--- src/rtl/instruction_fetch_pkg.sv ---
// instruction_fetch_pkg: shared core constants and fetch FSM encoding
package instruction_fetch_pkg;

    localparam int TIMEOUT_CYCLES_DEF = 255;
    localparam int TIMEOUT_W_MIN      = 8;

    typedef enum logic [2:0] {
        S_IDLE,
        S_REQ,
        S_WAIT,
        S_HOLD,
        S_ADVANCE,
        S_ERR
    } fetch_state_t;

    // Timeout counter width: enough for 0..limit-1, never below 8 bits
    function automatic int cnt_width(input int limit);
        return ($clog2(limit) > TIMEOUT_W_MIN) ? $clog2(limit) : TIMEOUT_W_MIN;
    endfunction

endpackage

--- src/rtl/instruction_fetch.sv ---
// instruction_fetch: single-outstanding-read fetch FSM with alignment and timeout faults
module instruction_fetch
    import instruction_fetch_pkg::*;
#(
    parameter int TIMEOUT_CYCLES = TIMEOUT_CYCLES_DEF
) (
    input  logic        i_clk,
    input  logic        i_rst,
    input  logic [31:0] i_PC,
    output logic        o_load_PC,
    output logic [31:0] o_mem_addr,
    output logic        o_mem_read,
    input  logic [31:0] i_mem_data,
    input  logic        i_mem_DV,
    output logic [31:0] o_instr,
    output logic        o_instr_DV,
    input  logic        i_instr_ack,
    output logic        o_misaligned,
    output logic        o_bus_error
);

    localparam int            CW    = cnt_width(TIMEOUT_CYCLES);
    localparam logic [CW-1:0] LIMIT = CW'(TIMEOUT_CYCLES - 1);

    fetch_state_t  r_state;
    logic [CW-1:0] r_cnt;
    logic          r_load_pc;
    logic [31:0]   r_mem_addr;
    logic          r_mem_read;
    logic [31:0]   r_instr;
    logic          r_instr_dv;
    logic          r_misaligned;
    logic          r_bus_error;
    logic          w_misaligned;

    assign w_misaligned = |i_PC[1:0];
    assign o_load_PC    = r_load_pc;
    assign o_mem_addr   = r_mem_addr;
    assign o_mem_read   = r_mem_read;
    assign o_instr      = r_instr;
    assign o_instr_DV   = r_instr_dv;
    assign o_misaligned = r_misaligned;
    assign o_bus_error  = r_bus_error;

    // Fetch FSM; strobes default low so each pulse lasts exactly one cycle, data beats timeout
    always_ff @(posedge i_clk or posedge i_rst) begin
        if (i_rst) begin
            r_state      <= S_IDLE;
            r_cnt        <= '0;
            r_load_pc    <= 1'b0;
            r_mem_addr   <= 32'h0;
            r_mem_read   <= 1'b0;
            r_instr      <= 32'h0;
            r_instr_dv   <= 1'b0;
            r_misaligned <= 1'b0;
            r_bus_error  <= 1'b0;
        end else begin
            r_load_pc  <= 1'b0;
            r_mem_read <= 1'b0;
            case (r_state)
                S_IDLE: r_state <= S_REQ;
                S_REQ: begin
                    if (w_misaligned) begin
                        r_misaligned <= 1'b1;
                        r_state      <= S_ERR;
                    end else begin
                        r_mem_addr <= i_PC;
                        r_mem_read <= 1'b1;
                        r_cnt      <= '0;
                        r_state    <= S_WAIT;
                    end
                end
                S_WAIT: begin
                    if (i_mem_DV) begin
                        r_instr    <= i_mem_data;
                        r_instr_dv <= 1'b1;
                        r_state    <= S_HOLD;
                    end else if (r_cnt == LIMIT) begin
                        r_bus_error <= 1'b1;
                        r_state     <= S_ERR;
                    end else begin
                        r_cnt <= r_cnt + CW'(1);
                    end
                end
                S_HOLD: begin
                    if (i_instr_ack) begin
                        r_instr_dv <= 1'b0;
                        r_load_pc  <= 1'b1;
                        r_state    <= S_ADVANCE;
                    end
                end
                S_ADVANCE: r_state <= S_REQ;
                default:   r_state <= S_ERR;
            endcase
        end
    end

endmodule

--- config.mk ---
export PLATFORM = ihp-sg13g2
export DESIGN_NAME = instruction_fetch
export DESIGN_NICKNAME = d
export VERILOG_FILES = /design/src/rtl/instruction_fetch_pkg.sv /design/src/rtl/instruction_fetch.sv
export SDC_FILE = /design/constraint.sdc
export NUM_CORES = 1
export LEC_CHECK = 0
export BUFFER_PORTS_ARGS = -buffer_cell sg13g2_buf_2
export CORE_AREA = 18 18 139 166
export DETAILED_ROUTE_END_ITERATION = 7
export DIE_AREA = 0 0 157 184
export GPL_ROUTABILITY_DRIVEN = 0
export GPL_TIMING_DRIVEN = 0
export PLACE_DENSITY = 0.57
export SYNTH_ARGS = -nofsm -noshare
export SYNTH_HDL_FRONTEND = slang
export SYNTH_SLANG_ARGS = --single-unit
--- constraint.sdc ---
create_clock -name i_clk -period 2.3 [get_ports i_clk]
set_clock_uncertainty 0.15 [all_clocks]
set_input_delay 0.46 -clock i_clk [delete_from_list [all_inputs] [get_ports i_clk]]
set_output_delay 0.46 -clock i_clk [all_outputs]
set_load 0.005 [all_outputs]
# == Word level (Yosys, flattened, before mapping) ==
# Index checks and enable logic that the tools add are counted.
# op_classes
bitwise,2
n_mux,16
shifts,0
n_eq_ne,11
n_lt_le_gt_ge,0
add_sub_neg,1
mul,0
n_reduce_logical,12
div,0
# ops
operator,n
$mux 8,3
$pmux 8 s2,1
$mux 3,4
$pmux 3 s4,1
$ne 2x2->1 const B,5
$add 8x1->8 const B,1
$eq 8x8->1 const B,1
$reduce_and 2->1,4
$eq 3x2->1 const B,2
$mux 1,6
$reduce_and 3->1,2
$reduce_and 4->1,1
$reduce_bool 2->1,2
$reduce_or 2->1,2
$eq 3x1->1 const B,1
$eq 3x3->1 const B,1
$logic_not 3->1,1
$ne 3x3->1 const B,1
$not 1->1,2
$pmux 1 s2,1
# word_totals
memories,0
out_inout_bits,69
regBits,80
latchBits,0
ram_bits,0
mem_bits_ro,0

# == Logic depth before layout (Yosys ltp) ==
# Gate-level depths: netlist of run 1.
# logic_depth
word_depth,4
depth_mapped,6

# == Worst setup path before layout of run 1 ==
# Ideal clock, no wire load.
# synth_timing
path_kind,input to register
startpoint,in i_mem_DV
endpoint,reg r_instr[0] (netlist: o_instr[0])
arrival_time_ns,1.057
path_buffers,1
slack_ns,0.971
path_stages,4
setup_ns,0.122
path_cell_list,inv_1 nor3_2 buf_8 mux2_1
# synth_between
elab_chain_len,1
# synth_rtl
element,line,rtl
"start, declared",instruction_fetch.sv:14,"input logic i_mem_DV,"
$reduce_and 2->1 (no line),--,
"end signal, assigned",instruction_fetch.sv:75,r_instr <= i_mem_data;
"end, declared",instruction_fetch.sv:30,logic [31:0] r_instr;
# Every way passes these cells.
# A chain may end at the register's enable or synchronous reset.

# == Worst setup path after layout of run 1 ==
# layout_timing
startpoint,reg r_state[0]
endpoint,reg r_mem_addr[12] (netlist: o_mem_addr[12])
# layout_between
elab_chain_len,2
# layout_rtl
element,line,rtl
"start, declared",instruction_fetch.sv:25,fetch_state_t r_state;
"start signal, assigned",instruction_fetch.sv:48,r_state <= S_IDLE;
"start signal, assigned",instruction_fetch.sv:61,S_IDLE: r_state <= S_REQ;
"start signal, assigned",instruction_fetch.sv:65,r_state <= S_ERR;
$eq 3x1->1,instruction_fetch.sv:60,case (r_state)
$reduce_and 2->1 (no line),--,
"end signal, assigned",instruction_fetch.sv:67,r_mem_addr <= i_PC;
"end, declared",instruction_fetch.sv:28,logic [31:0] r_mem_addr;
# Every way passes these cells.

==> results of run 1 <==
==> through the flow <==
step,util (%),hold WS [ns],setup TNS [ns]
global route,47.1,0.131,0
CTS,47.1,0.122,0
detailed placement,42.7,0.115,0
finish,47.1,0.118,0
floorplan,-,0.113,0
global placement,41.8,0.114,-39.22
==> area by class of cell <==
cell class	count	area (um^2)	share of cell area [%]
flip-flops and latches	80	3920	48.1
clock buffers	17	749	9.20
multi-input cells	127	1840	22.6
repair buffers	159	1400	17.2
plain buffers	10	160	1.96
inverters	14	78.0	0.958
==> report_power, final <==
part           internal [uW]  switching, uW
logic                   58.4           43.0
clock network           1040            440
registers               1880           8.13
total                   2980            491
==> state kept, by name, indices dropped and copies added (netlist names) <==
register	flops
o_mem_read	1
o_mem_addr	32
r_state	3
o_instr	32
o_bus_error	1
o_instr_DV	1
o_misaligned	1
o_load_PC	1
r_cnt	8
==> routing by layer <==
layer / track usage, % / vias up / share of wire, %
Metal4: 0 / 0 / 0.49
Metal1: - / 1242 / -
Metal2: 16.7 / 1059 / 61
Metal3: 8.28 / 12 / 39
Metal5: 0 / - / 0
==> worst register-to-register path, stage by stage (launching register included) <==
cell      delay, ns
dfrbpq_1       0.26
nor2b_2        0.19
nand2_2        0.08
buf_2          0.11
buf_1          0.16
buf_2          0.13
buf_1          0.20
mux2_1         0.18
==> kinds of logic (layout without fill, tap and decap cells) <==
kind of cell / count (synthesis) / in the layout
flops: 80 / 80
mux: 64 / 64
compound gates: 21 / 21
buf+inv: 24 / 200
simple gates: 42 / 42
==> final timing paths <==
path | slack, ns | cells after the start | end | from
worst min-delay path | 0.12 | 1 | o_mem_addr[1] | o_mem_addr[1]
worst max register to register | 0.72 | 7 | o_mem_addr[12] | r_state[0]
worst min register to register | 0.12 | 1 | o_mem_addr[1] | o_mem_addr[1]
worst max-delay path | 0.72 | 7 | o_mem_addr[12] | r_state[0]
min in group asynchronous | 0.54 | 3 | r_cnt[4] | i_rst
max in group asynchronous | 1.09 | 5 | o_instr[24] | i_rst
==> cells in the final DEF (no fill, tap or decap), drive strengths merged, types with 4 or more instances in the layout <==
cell type,n
nor3,4
a21oi,4
mux2,64
buf,186
o21ai,10
nand2,6
nand3,9
inv,14
dfrbpq,80
==> summary.txt, run 1 <==
Detailed routing
  • DRC violations left: 0
  • Routed Antenna Nets: 0
  • Detail Route Metal3 WL: 4930 um
  • Routed Metal2 length: 7680 um
  • DR WL Metal4: 62 um
  • Drt first-iter violations: 74
  • DRT Pass-1 Iters: 4
  • Via/cell ratio: 5.68
  • Vias: 2313
  • Drt wl/cell: 31.1 um
  • Total Wirelength: 12700 um

Synth
  • Post-synthesis register bit count: 80
  • Netlist cell types: 35
  • Post-synthesis xor/xnor area fraction: 0%
  • Top cell type's share of synthesized area: 65.4%
  • Sequential share of the synthesized area: 65.4%
  • Largest family of logic cells by synthesized area: multiplexers
  • Synth top area cells: dfrbpq_1 (65%), mux2_1 (19%), buf_8 (1.6%)
  • Avg Cell Area, Syn: 26.0 um^2
  • Commonest cells post-synth: dfrbpq_1 (80), mux2_1 (62), inv_1 (13)
  • Most frequent cell after synthesis: dfrbpq_1
  • Synthesized instance count: 231
  • YS warnings: 1
  • Net Count, Synth: 299
  • Post-synthesis compound-gate area fraction: 3.57%
  • Area share of and/or/nand/nor cells after synthesis: 7.66%
  • Largest area contributor in the netlist: dfrbpq_1
  • Mapped Area: 5990 um^2
  • Main synth FF type: dfrbpq_1
  • Post-synthesis mux area share: 19.4%

Worst setup path
  • CP max stage delay: 0.26 ns
  • Top Family by Delay on Critical Path: buffers and inverters
  • CP Data Required Time: 2.33 ns
  • Crit path cell chain: nor2b_2 > nand2_2 > buf_2 > buf_1 > buf_2 > buf_1 > mux2_1
  • Worst setup EP type: flop
  • CP max stage cell: dfrbpq_1
  • CP Class: reg -> reg
  • Nature of the critical path startpoint: flop
  • Critical path data arrival time: 1.61 ns
  • CP bufs+invs: 4
  • Crit Path Max Fanout: 8

Floorplan
  • Tap cells: 0
  • Core area: 17300 um^2
  • # IOs: 137
  • Initial core utilization: 34.6%
  • Die area: 28900 um^2
  • Die Y-Extent: 184 um
  • Row cnt: 38
  • Die width: 157 um

STA
  • Tcrit/Tclk final: 68.9%
  • Slew HR: 85.3%
  • Max Slew Vio Count: 0
  • Highest clock rate: 0.631 GHz
  • Hold Fails Final Rpt: 0
  • Max-fanout violation count: 1
  • Final setup viols: 0
  • PnR worst setup slack: 0.716 ns
  • Tightest Pin Transition: 0.368 ns
  • RSZ-0062 raised after global routing: false
  • Tmin final: 1.58 ns

Clocking
  • Clock-pin slew of the registers on the worst-case setup and hold paths: 0.03 ns
  • H-tree Lvls: 4
  • CTS-repair resized insts: 0
  • Hold-fix buffers, CTS: 0
  • CTS tree: done
  • CTS Buf Count: 17
  • Setup Buffers After CTS: 0
  • TritonCTS Sinks: 80
  • CTS Buffer Depth: 2
  • Root buffer cell: buf_8
  • Worst skew pair latency: 0.29 ns

Global route
  • First-pass GRT wire length: 18600 um
  • Vias in the first global route: 2507
  • Gr usage total: 6.03%
  • Initial antenna violation count: 0
  • Grt total ovfl: 0
  • Largest net degree at the start of global routing: 17

Flow run
  • Max-Cap Viols: 0

Outcome
  • Failing checks: fanout limit
  • Status: finished with violations

Placement
  • Dpl cell area: 7400 um^2
  • Post-DP HPWL: 10100 um
  • I/O Buffers: 136
  • Setup WS pre-CTS: 0.398 ns
  • Inst Count DP: 390

Pwr
  • Power per cell area: 426 nW/um^2
  • Max VDD drop: 8.49 mV
  • Power, Total: 3470 uW
  • Leakage power: 0.635 uW

Layout
  • Cell area after layout: 8140 um^2
  • Fin nets: 477
  • Syn-to-layout area delta: 35.9%
  • Non-Filler Instances: 407
  • Layout cell share with drive strength beyond 1: 43.7%
  • Fillers: 994
  • N_diodes: 0

Min path
  • Hold WC Path Type: reg -> reg
Note: power is estimated with default switching activity, not from simulation.
==> inputs of run 2 (changes only) <==
--- a/config.mk
+++ b/config.mk
@@ -5,13 +5,14 @@
 export SDC_FILE = /design/constraint.sdc
 export NUM_CORES = 1
 export LEC_CHECK = 0
+export ABC_AREA = 1
 export BUFFER_PORTS_ARGS = -buffer_cell sg13g2_buf_2
-export CORE_AREA = 18 18 139 166
+export CORE_AREA = 18 18 138 165
 export DETAILED_ROUTE_END_ITERATION = 7
-export DIE_AREA = 0 0 157 184
+export DIE_AREA = 0 0 156 183
 export GPL_ROUTABILITY_DRIVEN = 0
 export GPL_TIMING_DRIVEN = 0
-export PLACE_DENSITY = 0.57
+export PLACE_DENSITY = 0.59
 export SYNTH_ARGS = -nofsm -noshare
 export SYNTH_HDL_FRONTEND = slang
 export SYNTH_SLANG_ARGS = --single-unit
==> constraint.sdc (replaced) <==
create_clock -name i_clk -period 1.3 [get_ports i_clk]
set_clock_uncertainty 0.15 [all_clocks]
set_input_delay 0.26 -clock i_clk [delete_from_list [all_inputs] [get_ports i_clk]]
set_output_delay 0.26 -clock i_clk [all_outputs]
set_load 0.005 [all_outputs]
==> summary.txt, run 2 <==
Worst setup path
  • CP max stage delay: 0.19 ns
  • CP max stage cell: dfrbpq_1
  • Most common cell on crit path: buf_4
  • Crit Path Max Fanout: 8
  • Nature of the critical path startpoint: flop
  • CP bufs+invs: 4
  • CP Class: reg -> reg
  • Top Family by Delay on Critical Path: buffers and inverters
  • CP Data Required Time: 1.32 ns
  • Critical path data arrival time: 1.24 ns
  • Crit path cell chain: inv_2 > nor3_2 > nand2_1 > buf_4 > buf_4 > buf_4 > mux2_1
  • Worst setup EP type: flop

Layout
  • Fillers: 900
  • Footprint of the multi-input gates: 1740 um^2
  • N_diodes: 0
  • Cell area after layout: 8830 um^2
  • Layout cell share with drive strength beyond 1: 39.2%
  • Non-Filler Instances: 462
  • Most frequent cells in the layout: buf_2 (142), dfrbpq_1 (80), mux2_1 (62), dlygate4sd3_1 (44), nand2_1 (24)
  • Fin nets: 532
  • Post-layout util: 51.4%
  • Syn-to-layout area delta: 49.9%
  • Commonest non-fill, non-tap cell in the layout: buf_2
  • Sequential Area: 3920 um^2

STA
  • Slew HR: 90.5%
  • Hold Fails Final Rpt: 0
  • RSZ-0062 raised after global routing: false
  • Max-fanout violation count: 1
  • Tightest Pin Transition: 0.237 ns
  • Final setup viols: 0
  • Tcrit/Tclk final: 93.7%
  • Max Slew Vio Count: 0
  • Hold WS: 0.0123 ns
  • Tmin final: 1.22 ns
  • Highest clock rate: 0.821 GHz

Detailed routing
  • DRT Pass-1 Iters: 4
  • DR top layer: Metal4
  • Detail Route Metal3 WL: 5880 um
  • DR WL Metal4: 45 um
  • Vias: 2407
  • Routed Metal2 length: 6520 um
  • Total Wirelength: 12400 um
  • Drt first-iter violations: 83
  • Drt wl/cell: 26.9 um
  • DRC violations left: 0
  • Routed Antenna Nets: 0
  • Via/cell ratio: 5.21

Flow run
  • Max-Cap Viols: 0

Synth
  • Avg Cell Area, Syn: 24.2 um^2
  • Net Count, Synth: 311
  • Netlist cell types: 21
  • Post-synthesis register bit count: 80
  • Largest area contributor in the netlist: dfrbpq_1
  • Synth top area cells: dfrbpq_1 (67%), mux2_1 (19%), nand2_1 (3.0%)
  • Sequential share of the synthesized area: 66.5%
  • YS warnings: 1
  • Synthesized instance count: 243
  • Most frequent cell after synthesis: dfrbpq_1
  • Commonest cells post-synth: dfrbpq_1 (80), mux2_1 (62), nand2_1 (24)
  • Top cell type's share of synthesized area: 66.5%
  • Mapped Area: 5890 um^2
  • Main synth FF type: dfrbpq_1

Floorplan
  • Die area: 28500 um^2
  • Row cnt: 38
  • Die Y-Extent: 183 um
  • # IOs: 137
  • Tap cells: 0
  • Core area: 17200 um^2
  • Initial core utilization: 34.3%
  • Die width: 156 um

Placement
  • Dpl cell area: 7270 um^2
  • I/O Buffers: 136
  • Post-DP HPWL: 9440 um
  • Inst Count DP: 399

Clocking
  • Worst skew pair latency: 0.29 ns
  • TritonCTS Sinks: 80
  • CTS tree: done
  • H-tree Lvls: 4
  • CTS Buffer Depth: 2
  • CTS Buf Count: 17
  • Clock-pin slew of the registers on the worst-case setup and hold paths: 0.03 ns
  • Root buffer cell: buf_8

Global route
  • Gr usage total: 5.92%
  • Initial antenna violation count: 0
  • Grt total ovfl: 0
  • Vias in the first global route: 2659
  • First-pass GRT wire length: 18400 um
  • Largest net degree at the start of global routing: 17

Min path
  • Hold WC Path Type: in -> reg

Pwr
  • Power per cell area: 1050 nW/um^2
  • Max VDD drop: 21.6 mV
  • Power, Total: 9290 uW
  • Leakage power: 0.608 uW

Outcome
  • Failing checks: fanout limit
  • Status: finished with violations
## run 2: final timing paths
kind                                     from              to  slack [ns]  cells past startpoint
worst max-delay path               r_state[1]      o_instr[4]        0.08                      7
min in group asynchronous               i_rst      r_state[0]        0.18                      3
worst min-delay path                 i_PC[31]  o_mem_addr[31]        0.01                      2
worst min register to register  o_mem_addr[0]   o_mem_addr[0]        0.12                      1
worst max register to register     r_state[1]      o_instr[4]        0.08                      7
max in group asynchronous               i_rst     o_bus_error        0.12                      6
## run 2: timing repair
action	in CTS	in global routing
hold buffers	31	13
setup buffers	0	2
resized for setup	9	9
hold endpoints to repair	31	13
pin swaps	0	2
cloned	0	0
endpoints found under the setup margin	58	41
## run 2: report_power, final
part           internal (uW)  switching [uW]
Sequential              4650             305
Combinational           1110             619
Clock                   1840             764
Total                   7600            1690
## run 2: per-layer routing
metal	GRT usage, %	vias to the layer above
Metal5	0	-
Metal4	0	0
Metal3	10.1	14
Metal2	14.0	1081
Metal1	-	1312
## run 2: metrics by stage
stage               setup WS, ns  setup TNS, ns
finish                    0.0821              0
global route             0.00153              0
CTS                      0.00536              0
detailed placement        -0.302         -12.22
global placement         -0.0233        -0.0729
floorplan                  0.180              0
## run 2: cell type report
| cell class | count | area share, % |
|---|---|---|
| timing repair buffer | 202 | 24.7 |
| inverter | 22 | 1.54 |
| buffer | 8 | 1.23 |
| clock buffer | 17 | 8.49 |
| multi-input combinational | 133 | 19.7 |
| sequential | 80 | 44.4 |
## run 2: worst reg2reg max path: cells and delay by family, from the launching register on
family / cells / stage delay, ns
simple gates: 2 / 0.26
flops: 1 / 0.19
mux: 1 / 0.14
buf+inv: 4 / 0.35
## run 2: kinds of logic after synthesis
group | after synthesis | share of synthesized area, %
buf+inv | 30 | 3.97
simple gates | 59 | 8.53
compound gates | 12 | 1.85
flops | 80 | 66.5
mux | 62 | 19.1
